File: src/rtl/pe_seq.sv
// pe_seq: systolic-array PE that owns its weight sequencing.
// Local weight file, start/count FSM, stationary or rotating weights.
module pe_seq #(
   parameter int ACT_BITWIDTH      = 8,
   parameter int WGT_BITWIDTH      = 8,
   parameter int SUM_IN_BITWIDTH   = 32,
   parameter int SUM_OUT_BITWIDTH  = SUM_IN_BITWIDTH,
   parameter int MEM_ADDR_BITWIDTH = 4,
   parameter int CNT_BITWIDTH      = 8,
   parameter     TRUNCATION_MODE   = "MSB"
) (
   input  logic                         clk,
   input  logic                         reset_n,
   input  logic                         w_wr_en,
   input  logic [MEM_ADDR_BITWIDTH-1:0] w_wr_addr,
   input  logic [WGT_BITWIDTH-1:0]      w_wr_data,
   input  logic                         cfg_mode,
   input  logic [MEM_ADDR_BITWIDTH-1:0] cfg_base,
   input  logic [MEM_ADDR_BITWIDTH-1:0] cfg_len,
   input  logic [CNT_BITWIDTH-1:0]      cfg_count,
   input  logic                         seq_start,
   input  logic [ACT_BITWIDTH-1:0]      act_in,
   input  logic                         act_valid_in,
   input  logic [SUM_IN_BITWIDTH-1:0]   sum_in,
   output logic [ACT_BITWIDTH-1:0]      act_out,
   output logic                         act_valid_out,
   output logic [SUM_OUT_BITWIDTH-1:0]  sum_out,
   output logic                         out_valid,
   output logic                         busy,
   output logic                         done
);

   localparam int DEPTH = 2 ** MEM_ADDR_BITWIDTH;
   localparam int IW    = SUM_IN_BITWIDTH + 1;
   localparam int SO    = SUM_OUT_BITWIDTH;

   localparam logic signed [IW-1:0] SAT_MAX =
      {{(IW-SO+1){1'b0}}, {(SO-1){1'b1}}};
   localparam logic signed [IW-1:0] SAT_MIN =
      {{(IW-SO+1){1'b1}}, {(SO-1){1'b0}}};

   localparam logic [CNT_BITWIDTH-1:0] CNT_ONE =
      {{(CNT_BITWIDTH-1){1'b0}}, 1'b1};
   localparam logic [MEM_ADDR_BITWIDTH-1:0] PTR_ONE =
      {{(MEM_ADDR_BITWIDTH-1){1'b0}}, 1'b1};

   typedef enum logic {IDLE, RUN} state_t;

   state_t state;
   state_t state_nxt;

   logic [WGT_BITWIDTH-1:0]      mem [DEPTH];
   logic                         mode_q;
   logic [MEM_ADDR_BITWIDTH-1:0] base_q;
   logic [MEM_ADDR_BITWIDTH-1:0] len_q;
   logic [CNT_BITWIDTH-1:0]      count_q;
   logic [MEM_ADDR_BITWIDTH-1:0] ptr;
   logic [CNT_BITWIDTH-1:0]      beat_cnt;
   logic [WGT_BITWIDTH-1:0]      hold_w;

   logic                         beat;
   logic                         last;
   logic [WGT_BITWIDTH-1:0]      w_sel;
   logic [MEM_ADDR_BITWIDTH-1:0] ptr_end;
   logic signed [IW-1:0]         a_ext;
   logic signed [IW-1:0]         w_ext;
   logic signed [IW-1:0]         s_ext;
   logic signed [IW-1:0]         inter;
   logic [SO-1:0]                sum_fmt;

   // weight file: synchronous write, never reset
   always_ff @(posedge clk) begin
      if (w_wr_en) mem[w_wr_addr] <= w_wr_data;
   end

   // beat qualification and next-state selection
   always_comb begin
      state_nxt = state;
      beat      = (state == RUN) && act_valid_in && !seq_start;
      last      = beat && (beat_cnt == count_q);
      if (seq_start) state_nxt = RUN;
      else if (last) state_nxt = IDLE;
   end

   // state register
   always_ff @(posedge clk or negedge reset_n) begin
      if (!reset_n) state <= IDLE;
      else          state <= state_nxt;
   end

   assign busy    = (state == RUN);
   assign ptr_end = base_q + len_q;
   assign w_sel   = mode_q ? mem[ptr] : hold_w;

   // widened signed MAC; the extra bit keeps it overflow free
   always_comb begin
      a_ext = {{(IW-ACT_BITWIDTH){act_in[ACT_BITWIDTH-1]}}, act_in};
      w_ext = {{(IW-WGT_BITWIDTH){w_sel[WGT_BITWIDTH-1]}}, w_sel};
      s_ext = {sum_in[SUM_IN_BITWIDTH-1], sum_in};
      inter = s_ext + a_ext * w_ext;
   end

   generate
      if (TRUNCATION_MODE == "SAT") begin : g_sat
         // clamp to the signed output range
         always_comb begin
            if (inter > SAT_MAX)      sum_fmt = SAT_MAX[SO-1:0];
            else if (inter < SAT_MIN) sum_fmt = SAT_MIN[SO-1:0];
            else                      sum_fmt = inter[SO-1:0];
         end
      end else begin : g_msb
         // keep the top bits: arithmetic right shift
         always_comb begin
            sum_fmt = SO'(inter >>> (IW - SO));
         end
      end
   endgenerate

   // sequence bookkeeping: cfg latch, pointer, beat counter
   always_ff @(posedge clk or negedge reset_n) begin
      if (!reset_n) begin
         mode_q   <= 1'b0;
         base_q   <= '0;
         len_q    <= '0;
         count_q  <= '0;
         ptr      <= '0;
         beat_cnt <= '0;
         hold_w   <= '0;
      end else if (seq_start) begin
         mode_q   <= cfg_mode;
         base_q   <= cfg_base;
         len_q    <= cfg_len;
         count_q  <= cfg_count;
         ptr      <= cfg_base;
         beat_cnt <= '0;
         hold_w   <= mem[cfg_base];
      end else if (beat) begin
         beat_cnt <= beat_cnt + CNT_ONE;
         if (mode_q) begin
            if (ptr == ptr_end) ptr <= base_q;
            else                ptr <= ptr + PTR_ONE;
         end
      end
   end

   // registered result, activation forwarding and done pulse
   always_ff @(posedge clk or negedge reset_n) begin
      if (!reset_n) begin
         act_out       <= '0;
         act_valid_out <= 1'b0;
         sum_out       <= '0;
         out_valid     <= 1'b0;
         done          <= 1'b0;
      end else begin
         act_out       <= act_in;
         act_valid_out <= act_valid_in;
         out_valid     <= beat;
         done          <= last;
         if (beat) sum_out <= sum_fmt;
      end
   end

endmodule
File: config.mk
export PLATFORM = ihp-sg13g2
export DESIGN_NAME = pe_seq
export DESIGN_NICKNAME = d
export VERILOG_FILES = /design/src/rtl/pe_seq.sv
export SDC_FILE = /design/constraint.sdc
export NUM_CORES = 1
export LEC_CHECK = 0
export ABC_AREA = 0
export BUFFER_PORTS_ARGS = -buffer_cell sg13g2_buf_2
export CAP_MARGIN = 20
export CORE_ASPECT_RATIO = 0.7
export CORE_UTILIZATION = 45
export DETAILED_ROUTE_END_ITERATION = 12
export GPL_TIMING_DRIVEN = 0
export SLEW_MARGIN = 40
export SYNTH_ARGS = -nofsm -noshare
export SYNTH_HDL_FRONTEND = slang
export SYNTH_SLANG_ARGS = --single-unit
File: constraint.sdc
create_clock -name clk -period 5 [get_ports clk]
set_input_delay 1.25 -clock clk [delete_from_list [all_inputs] [get_ports clk]]
set_output_delay 1.25 -clock clk [all_outputs]
set_load 0.05 [all_outputs]
==> flow_summary.yaml, run 1 <==
outcome:
  status: "completed"
clocking:
  clk_latency_ns: 0.26
  cts_buffer_depth: 3
  htree_levels: 2
  cts_tree: "built"
  clk_pin_slew_worst_paths_ns: 0.03
  root_buffer: "buf_16"
  cts_buffers: 32
  cts.sinks: 209
placement:
  place_ws_ns: -0.881
  globalplace.congestion: 0.484
  dp_hpwl_um: 65300
  dpl-instance-area_sq_um: 35200
  io_buffer_count: 78
worst_setup_path:
  worstReg2RegStart: "ptr[1]"
  critPathMostFrequentCell: "buf_1"
  end_kind: "flop"
  start_kind: "input pin"
  cp.arrival_ns: 5.10
  crit_buf_inv: 24
  r2r_cells: 47
  cp.depth: 42
  startpoint: "act_in[2]"
  cp_top_family: "buffers and inverters"
  setup.worst_path.class: "in -> reg"
  crit_path_max_incr_delay_ns: 0.19
  crit_required_ns: 5.14
  crit_end: "sum_out[9]"
  slowest_stage: "a221oi_1"
  regToRegEndpoint: "sum_out[9]"
  cp_max_fo: 7
  r2r_slack_ns: 0.15
logic_synthesis:
  post-synth-top-count-cell: "mux2_1"
  yosys.area.top_type: "dfrbpq_1"
  synth_seq_area_share: 0.312
  synth.distinct_cells: 39
  synth.area.top_cells: "dfrbpq_1 (31%), mux2_1 (13%), xnor2_1 (9.1%), o21ai_1 (6.2%), mux4_1 (4.8%)"
  syn_inst: 2188
  ys_ff_latch: 209
  netlist_top_cells_count: "mux2_1 (230), o21ai_1 (225), nor2_1 (215)"
  syn_area_per_cell_sq_um: 15.0
  yosysWarnings: 1
  netlist_area_sq_um: 32800
  synth_top_area_share: 0.312
  synthFlopType: "dfrbpq_1"
cells_and_area:
  ff_latch_area_sq_um: 10200
  stdcell_area_sq_um: 38900
  final_nets: 2797
  nFillCells: 4021
  final_util: 0.542
  syn_to_final_growth_pct: 18.8
  multiInputGateArea_sq_um: 20200
  n_antenna_cell: 0
  drive_gt1_frac: 0.119
power_and_ir_drop:
  ir_drop_mv: 13.0
  clkPwrFrac: 0.119
  total_power_mw: 12.8
  leakage_nw: 2300
  power_density_nw_per_um2: 328
  combPwrFrac: 0.645
  intPower_mw: 7.60
  switching_share: 0.404
  seqPwrFrac: 0.235
  switching_power_mw: 5.16
sta:
  fin_setup_tns_ns: 0
  fin_crit_sh: 0.993
  grt_setup_unrepaired: "yes"
  layout_setup_ws_ns: 0.0365
  finalSetupViolCount: 0
  slew_headroom: 0.798
  fmax_ghz: 0.201
  slew_viol_final: 0
  hold_viol: 0
  drv_fanout: 0
  final.min_clock_period_ns: 4.96
  worstMarginPinSlew_ns: 0.506
  skew_ns: 0.0117
detailed_routing:
  dr.first_iter.drc_count: 1107
  dr.pass1.iters: 5
  via_per_inst: 6.24
  wl_per_cell_um: 30.1
  vias: 17000
  antenna_left: 0
  drc_errors: 0
  wl_um: 82100
grt:
  overflow: 0
  antenna_found_initial: 0
  grt_pass1_vias: 17100
  grtUsageTotal: 0.111
  grt_pass1_wl_um: 122000
  grt_max_degree: 9
hold_path:
  hp-class: "reg -> reg"
  min-delay-start: "sum_out[14]"
floorplanning:
  dieWidth_um: 358
  core-area_sq_um: 71800
  tap_cells: 0
  initial_core_util: 0.456
  die_area_sq_um: 93200
  die_h_um: 261
  io_pins: 118
  core.rowCount: 59
flow_run:
  maxCapViolations: 0
## tightest hold or removal path, cell delays in order (launching register included)
cell      delay (ns)
dfrbpq_1        0.17
nand2_1         0.04
o21ai_1         0.04
## stage by stage
| stage | hold WS (ns) | cells |
|---|---|---|
| 6_report | 0.283 | 2724 |
| 3_5_place_dp | 0.275 | 2501 |
| 2_1_floorplan | 0.297 | 2315 |
| 4_1_cts | 0.284 | 2649 |
| 5_1_grt | 0.297 | 2724 |
| 3_3_place_gp | 0.273 | 2393 |
## area by class of cell
class / instances / share of cell area
Buffer: 225 / 0.0577
Clock buffer: 34 / 0.0396
Clock inverter: 1 / 0.000140
Inverter: 67 / 0.0104
Multi-Input combinational cell: 1678 / 0.518
Sequential cell: 209 / 0.263
Tie cell: 128 / 0.0239
Timing Repair Buffer: 382 / 0.0869
## kinds of logic (layout without fill, tap and decap cells)
kind of cell              after synthesis  count (layout)  synth area share
AOI/OAI and AO/OA                     428             428             0.129
xor gates and xnor gates              283             283             0.125
buffers and inverters                 300             709            0.0790
DFF                                   209             209             0.312
muxes                                 271             271             0.175
other                                   1             128          0.000221
and+or+nand+nor                       696             696             0.179
## worst min-delay path by stage
stage                  end  slack (ns)  depth (start not counted)
2_1_floorplan    hold_w[1]        0.30                          1
3_3_place_gp   sum_out[21]        0.27                          2
3_5_place_dp   sum_out[21]        0.28                          2
4_1_cts        sum_out[14]        0.28                          2
5_1_grt         sum_out[8]        0.30                          2
6_report       sum_out[14]        0.28                          2
## timing repair
item	CTS	global route
setup buffers	114	107
hold buffers	0	0
hold endpoints to repair	0	0
setup endpoints to repair	18	16
resized for setup	64	97
pin swaps	37	96
## per-layer routing
layer   wire [um]  track usage
Metal2      37400        0.230
Metal3      41300        0.210
Metal4       2560      0.00117
Metal5        826      0.00398
## power by group through the flow
stage / combinational, mW / clock (mW) / sequential, mW
after floorplan: 5.04 / 0 / 3.15
after global placement: 6.40 / 0 / 3.01
after detailed placement: 6.66 / 0 / 3.02
after CTS: 7.56 / 1.52 / 3.00
after global routing: 8.94 / 1.59 / 3.04
final: 8.24 / 1.52 / 3.01
## sequential cells by signal (all words and copies together) (netlist names)
| register | count |
|---|---|
| out_valid | 1 |
| mem | 128 |
| beat_cnt | 8 |
| act_out | 8 |
| count_q | 8 |
| done | 1 |
| base_q | 4 |
| busy | 1 |
| hold_w | 8 |
| act_valid_out | 1 |
| len_q | 4 |
| ptr | 4 |
| sum_out | 32 |
| mode_q | 1 |
## cells in the final DEF (no fill, tap or decap), types with 6 or more instances in the layout
cell type,Yosys,layout
buf_1,161,392
mux2_1,230,230
o21ai_1,225,225
nor2_1,215,207
dfrbpq_1,209,207
xnor2_1,206,206
nand2_1,189,181
buf_2,42,156
tiehi,1,128
a21oi_1,114,104
xor2_1,77,77
inv_1,66,62
nand3_1,48,48
buf_16,5,45
mux4_1,41,41
and2_1,41,40
nand2b_1,39,37
nor3_1,38,36
a22oi_1,30,30
buf_4,16,29
a221oi_1,28,28
nor2b_1,29,27
a21o_1,24,24
buf_8,9,19
a21oi_2,7,17
or2_1,14,14
nand2_2,6,14
and3_1,14,13
or3_1,13,13
nand4_1,11,11
nor4_2,3,11
nor2_2,2,10
nand3b_1,8,8
nor3_2,4,6
(Power assumes the default switching activity.)
==> inputs of run 2 (changes only) <==
clock period = 4.77 ns   (was 5 ns; I/O delays follow)
==> run 2 against run 1 <==
Effect of this change: critical path type unchanged; via count is 0.11% higher; non-clock buffer count up 6; global-route usage rose by 0.10 points; total power up 4.9%; sequential share of layout area is 0.12 points lower; the run now ends with setup timing unresolved; register-to-register slack got worse by 0.11 ns; combinational power up 4.9%; clock skew up 0.0028 ns; critical endpoint is now sum_out[30]; first-iteration DRC count decreased by 7.2%.
==> flow_summary.yaml, run 2 (synthesis results as in run 1) <==
flow_run:
  maxCapViolations: 0
worst_setup_path:
  slowest_stage: "or4_1"
  cp_max_fo: 5
  end_kind: "flop"
  cp.arrival_ns: 4.95
  start_kind: "input pin"
  r2r_cells: 36
  crit_path_max_incr_delay_ns: 0.21
  critPathMostFrequentCell: "xnor2_1"
  r2r_slack_ns: 0.04
  setup.worst_path.class: "in -> reg"
  regToRegEndpoint: "sum_out[30]"
  worstReg2RegStart: "ptr[2]"
  crit_required_ns: 4.90
floorplanning:
  die_h_um: 261
  core.rowCount: 59
  tap_cells: 0
  io_pins: 118
  initial_core_util: 0.456
  core-area_sq_um: 71800
  dieWidth_um: 358
  die_area_sq_um: 93200
detailed_routing:
  via_per_inst: 6.24
  wl_per_cell_um: 30.3
  drc_errors: 0
  vias: 17000
  wl_um: 82700
  dr.pass1.iters: 5
  dr.first_iter.drc_count: 1027
  antenna_left: 0
cells_and_area:
  n_antenna_cell: 0
  top_register: "mem"
  final_nets: 2803
  final_common_cell: "buf_1"
  final_cell_mix: "buf_1 (390), mux2_1 (229), o21ai_1 (225)"
  syn_to_final_growth_pct: 19.3
  largest_register_ff_count: 128
  drive_gt1_frac: 0.126
  top_regs: "mem: 128 flops, sum_out: 32 flops"
clocking:
  cts_tree: "built"
  cts.sinks: 209
  cts_buffers: 32
  clk_latency_ns: 0.27
  root_buffer: "buf_16"
  clk_pin_slew_worst_paths_ns: 0.03
  htree_levels: 2
  cts_buffer_depth: 3
sta:
  fin_crit_sh: 1.01
  fmax_ghz: 0.208
  skew_ns: 0.0145
  worstMarginPinSlew_ns: 0.504
  final.min_clock_period_ns: 4.81
  slew_viol_final: 0
  finalSetupViolCount: 3
  layout_setup_ws_ns: -0.0420
  grt_setup_unrepaired: "yes"
  fin_hold_ws_ns: 0.283
  hold_viol: 0
  drv_fanout: 0
  slew_headroom: 0.799
hold_path:
  hp-class: "reg -> reg"
  hold_end: "sum_out[14]"
  min-delay-start: "sum_out[14]"
  hold_path_depth: 2
power_and_ir_drop:
  power_density_nw_per_um2: 343
  ir_drop_mv: 13.1
  leakage_nw: 2290
  total_power_mw: 13.4
grt:
  use_metal4: 0.00199
  grt_max_degree: 9
  grt_pass1_wl_um: 123000
  use_metal2: 0.233
  grt_pass1_vias: 17200
  overflow: 0
  grtUsageTotal: 0.112
  antenna_found_initial: 0
  grt_use_metal3: 0.210
  top_usage_layer: "Metal2"
outcome:
  failed_checks: "setup timing"
  status: "complete, but fails checks"
placement:
  globalplace.congestion: 0.484
  dp_hpwl_um: 65300
  io_buffer_count: 78
[run 2: cell types whose count changed in the layout (fill, tap and decap cells not counted), sizes merged]
cell  change
buf       +6
[run 2: cell type report]
cell class | instances | area, sq um
fill | 4008 | 32700
multi-input combinational | 1678 | 20200
sequential | 209 | 10200
timing repair buffer | 393 | 3560
buffer | 220 | 2190
clock buffer | 34 | 1540
tie | 128 | 929
inverter | 67 | 406
clock inverter | 1 | 5.44
[run 2: critical path, delay by kind of cell]
family / cells / cell delay [ns]
xor+xnor: 8 / 1.11
compound gates: 10 / 1.08
simple gates: 7 / 0.84
buf+inv: 7 / 0.72
[run 2: through the flow]
stage	cell area, sq um	setup WS, ns	util	setup TNS (ns)	std cells
final	39100	-0.0420	0.544	-0.0816	2730
after global routing	39100	-0.283	0.544	-2.03	2730
after CTS	38400	-0.00812	0.534	-0.0151	2692
after detailed placement	35200	-1.05	0.490	-14.43	2501
after global placement	34400	-0.859	0.479	-9.78	2393
after floorplan	33700	0.105	-	0	2315
[run 2: where the power goes]
part | total, mW | internal (mW) | switching [mW]
Combinational | 8.64 | 3.98 | 4.66
Sequential | 3.15 | 2.96 | 0.196
Clock | 1.60 | 1.04 | 0.564
Total | 13.4 | 7.97 | 5.42
[run 2: worst max-delay path by stage]
stage	start	endpoint
floorplan	act_in[3]	sum_out[30]
global placement	act_in[3]	sum_out[29]
detailed placement	act_in[3]	sum_out[29]
CTS	act_in[3]	sum_out[30]
global route	act_in[2]	sum_out[30]
finish	act_in[3]	sum_out[30]
[run 2: routing by layer]
layer | routed length (um) | share of wire
Metal5 | 875 | 0.011
Metal4 | 2930 | 0.035
Metal3 | 41500 | 0.50
Metal2 | 37300 | 0.45
[run 2: timing repair]
action	in CTS	in global routing
hold buffers	0	0
endpoints found under the setup margin	20	18
pin swaps	62	111
setup buffers	164	90
resized for setup	99	95
hold endpoints to repair	0	0
==> inputs of run 3 (changes only) <==
clock period = 4.84 ns   (was 4.77 ns; I/O delays follow)
==> run 3 against run 2 <==
Effect of this change: the run still ends with setup timing unresolved; total power fell by 3.1%; sequential cell count did not move; clock power is essentially flat; clock skew is 0.0015 ns lower; final cell count fell by 0.99%; via count down 1.1%; critical path depth rose by 2; register-to-register slack improved by 0.03 ns; count of clock-buffer cells in the layout is the same; first-iteration DRC count is 4.4% lower; combinational power down 3.9%; wire length decreased by 0.98%; critical path type unchanged.
==> flow_summary.yaml, run 3 (synthesis results as in run 1) <==
cells_and_area:
  largest_register_ff_count: 128
  finalNonFillerCells: 2703
  drive_gt1_frac: 0.124
  final_nets: 2776
  final_util: 0.540
  top_regs: "mem: 128 flops, sum_out: 32 flops"
  n_antenna_cell: 0
  final_cell_mix: "buf_1 (367), mux2_1 (229), o21ai_1 (225)"
  syn_to_final_growth_pct: 18.3
  top_register: "mem"
  final_common_cell: "buf_1"
clocking:
  cts_buffer_depth: 3
  cts_buffers: 32
  clk_pin_slew_worst_paths_ns: 0.03
  htree_levels: 2
  root_buffer: "buf_16"
  clk_latency_ns: 0.26
  cts.sinks: 209
  cts_tree: "built"
  ctsHoldBuffers: 0
detailed_routing:
  via_per_inst: 6.23
  wl_um: 81800
  drc_errors: 0
  vias: 16800
  dr.first_iter.drc_count: 982
  wl_per_cell_um: 30.3
  drt-metal2-wl_um: 37400
  route.metal4.wl_um: 2280
  metal3WireLength_um: 41400
  routed.top_layer: "Metal5"
  dr.pass1.iters: 5
  antenna_left: 0
worst_setup_path:
  crit_path_max_incr_delay_ns: 0.21
  end_kind: "flop"
  start_kind: "input pin"
  cp.arrival_ns: 5.02
  cp_max_fo: 5
  critPathMostFrequentCell: "xnor2_1"
  crit_required_ns: 4.97
  slowest_stage: "or4_1"
  setup.worst_path.class: "in -> reg"
power_and_ir_drop:
  total_power_mw: 13.0
  ir_drop_mv: 11.9
  leakage_nw: 2310
  power_density_nw_per_um2: 335
sta:
  grt_setup_unrepaired: "yes"
  skew_ns: 0.0130
  fmax_ghz: 0.204
  worstMarginPinSlew_ns: 0.499
  slew_headroom: 0.801
  fin_hold_ws_ns: 0.282
  finalSetupViolCount: 3
  slew_viol_final: 0
  hold_viol: 0
  final.min_clock_period_ns: 4.89
  fin_crit_sh: 1.01
  layout_setup_ws_ns: -0.0517
  drv_fanout: 0
floorplanning:
  core-area_sq_um: 71800
  tap_cells: 0
  die_h_um: 261
  initial_core_util: 0.456
  dieWidth_um: 358
  core.rowCount: 59
  die_area_sq_um: 93200
  io_pins: 118
outcome:
  status: "complete, but fails checks"
  failed_checks: "setup timing"
hold_path:
  hp-class: "reg -> reg"
placement:
  globalplace.congestion: 0.484
  io_buffer_count: 78
  place_ws_ns: -1.00
  placed_cells: 2501
  dp_hpwl_um: 65300
grt:
  grt_pass1_wl_um: 122000
  overflow: 0
  antenna_found_initial: 0
  grtUsageTotal: 0.112
  grt_pass1_vias: 17100
  grt_max_degree: 9
flow_run:
  maxCapViolations: 0
## run 3: changes by cell type in the layout (fill, tap and decap cells not counted), moves of 2 or more
cell     before  now
nor3_2        7    9
buf_2       153  156
nor3_1       35   33
buf_16       44   41
buf_4        37   31
buf_8        23   25
a21oi_1      98  101
a21oi_2      23   20
buf_1       390  367
## run 3: cell type report
class | count | area, sq um
buffer | 223 | 2220
clock inverter | 1 | 5.44
multi-input combinational | 1678 | 20200
tie | 128 | 929
timing repair buffer | 363 | 3210
inverter | 67 | 397
sequential | 209 | 10200
fill | 4023 | 33100
clock buffer | 34 | 1540
## run 3: worst paths after layout
path | from | endpoint | slack, ns | cells past startpoint
worst max-delay path | act_in[3] | sum_out[30] | -0.05 | 34
worst min-delay path | sum_out[14] | sum_out[14] | 0.28 | 2
worst max register to register | ptr[0] | sum_out[30] | 0.07 | 39
worst min register to register | sum_out[14] | sum_out[14] | 0.28 | 2
max in group asynchronous | reset_n | done | 2.18 | 7
min in group asynchronous | reset_n | sum_out[9] | 1.38 | 2
## run 3: worst max-delay path: cells and delay by family
| kind | cells | cell delay (ns) |
|---|---|---|
| XOR/XNOR | 8 | 1.07 |
| AND/OR/NAND/NOR | 7 | 0.80 |
| AO/OA/AOI/OAI | 10 | 1.03 |
| buffers and inverters | 9 | 0.86 |
## run 3: timing repair
item,4_1_cts,5_1_grt
endpoints found under the setup margin,20,16
endpoints found under the hold margin,0,0
setup buffers,130,80
gates resized for setup,83,85
pin swaps,51,89
## run 3: power by group
part	total (mW)	switching, mW	internal, mW
combinational	8.30	4.51	3.79
clock	1.57	0.547	1.02
sequential	3.11	0.192	2.91
total	13.0	5.25	7.73
## run 3: per-stage QoR
step / cell area (sq um) / TNS (ns)
global route: 38800 / -1.60
floorplan: 33700 / 0
finish: 38800 / -0.0937
CTS: 38000 / -0.00471
global placement: 34400 / -8.82
detailed placement: 35200 / -13.27
## run 3: per-layer routing
layer   global-route usage  vias to the layer above
Metal5             0.00394                        -
Metal4             0.00185                       27
Metal3               0.210                      487
Metal2               0.231                     7775
Metal1                   -                     8552
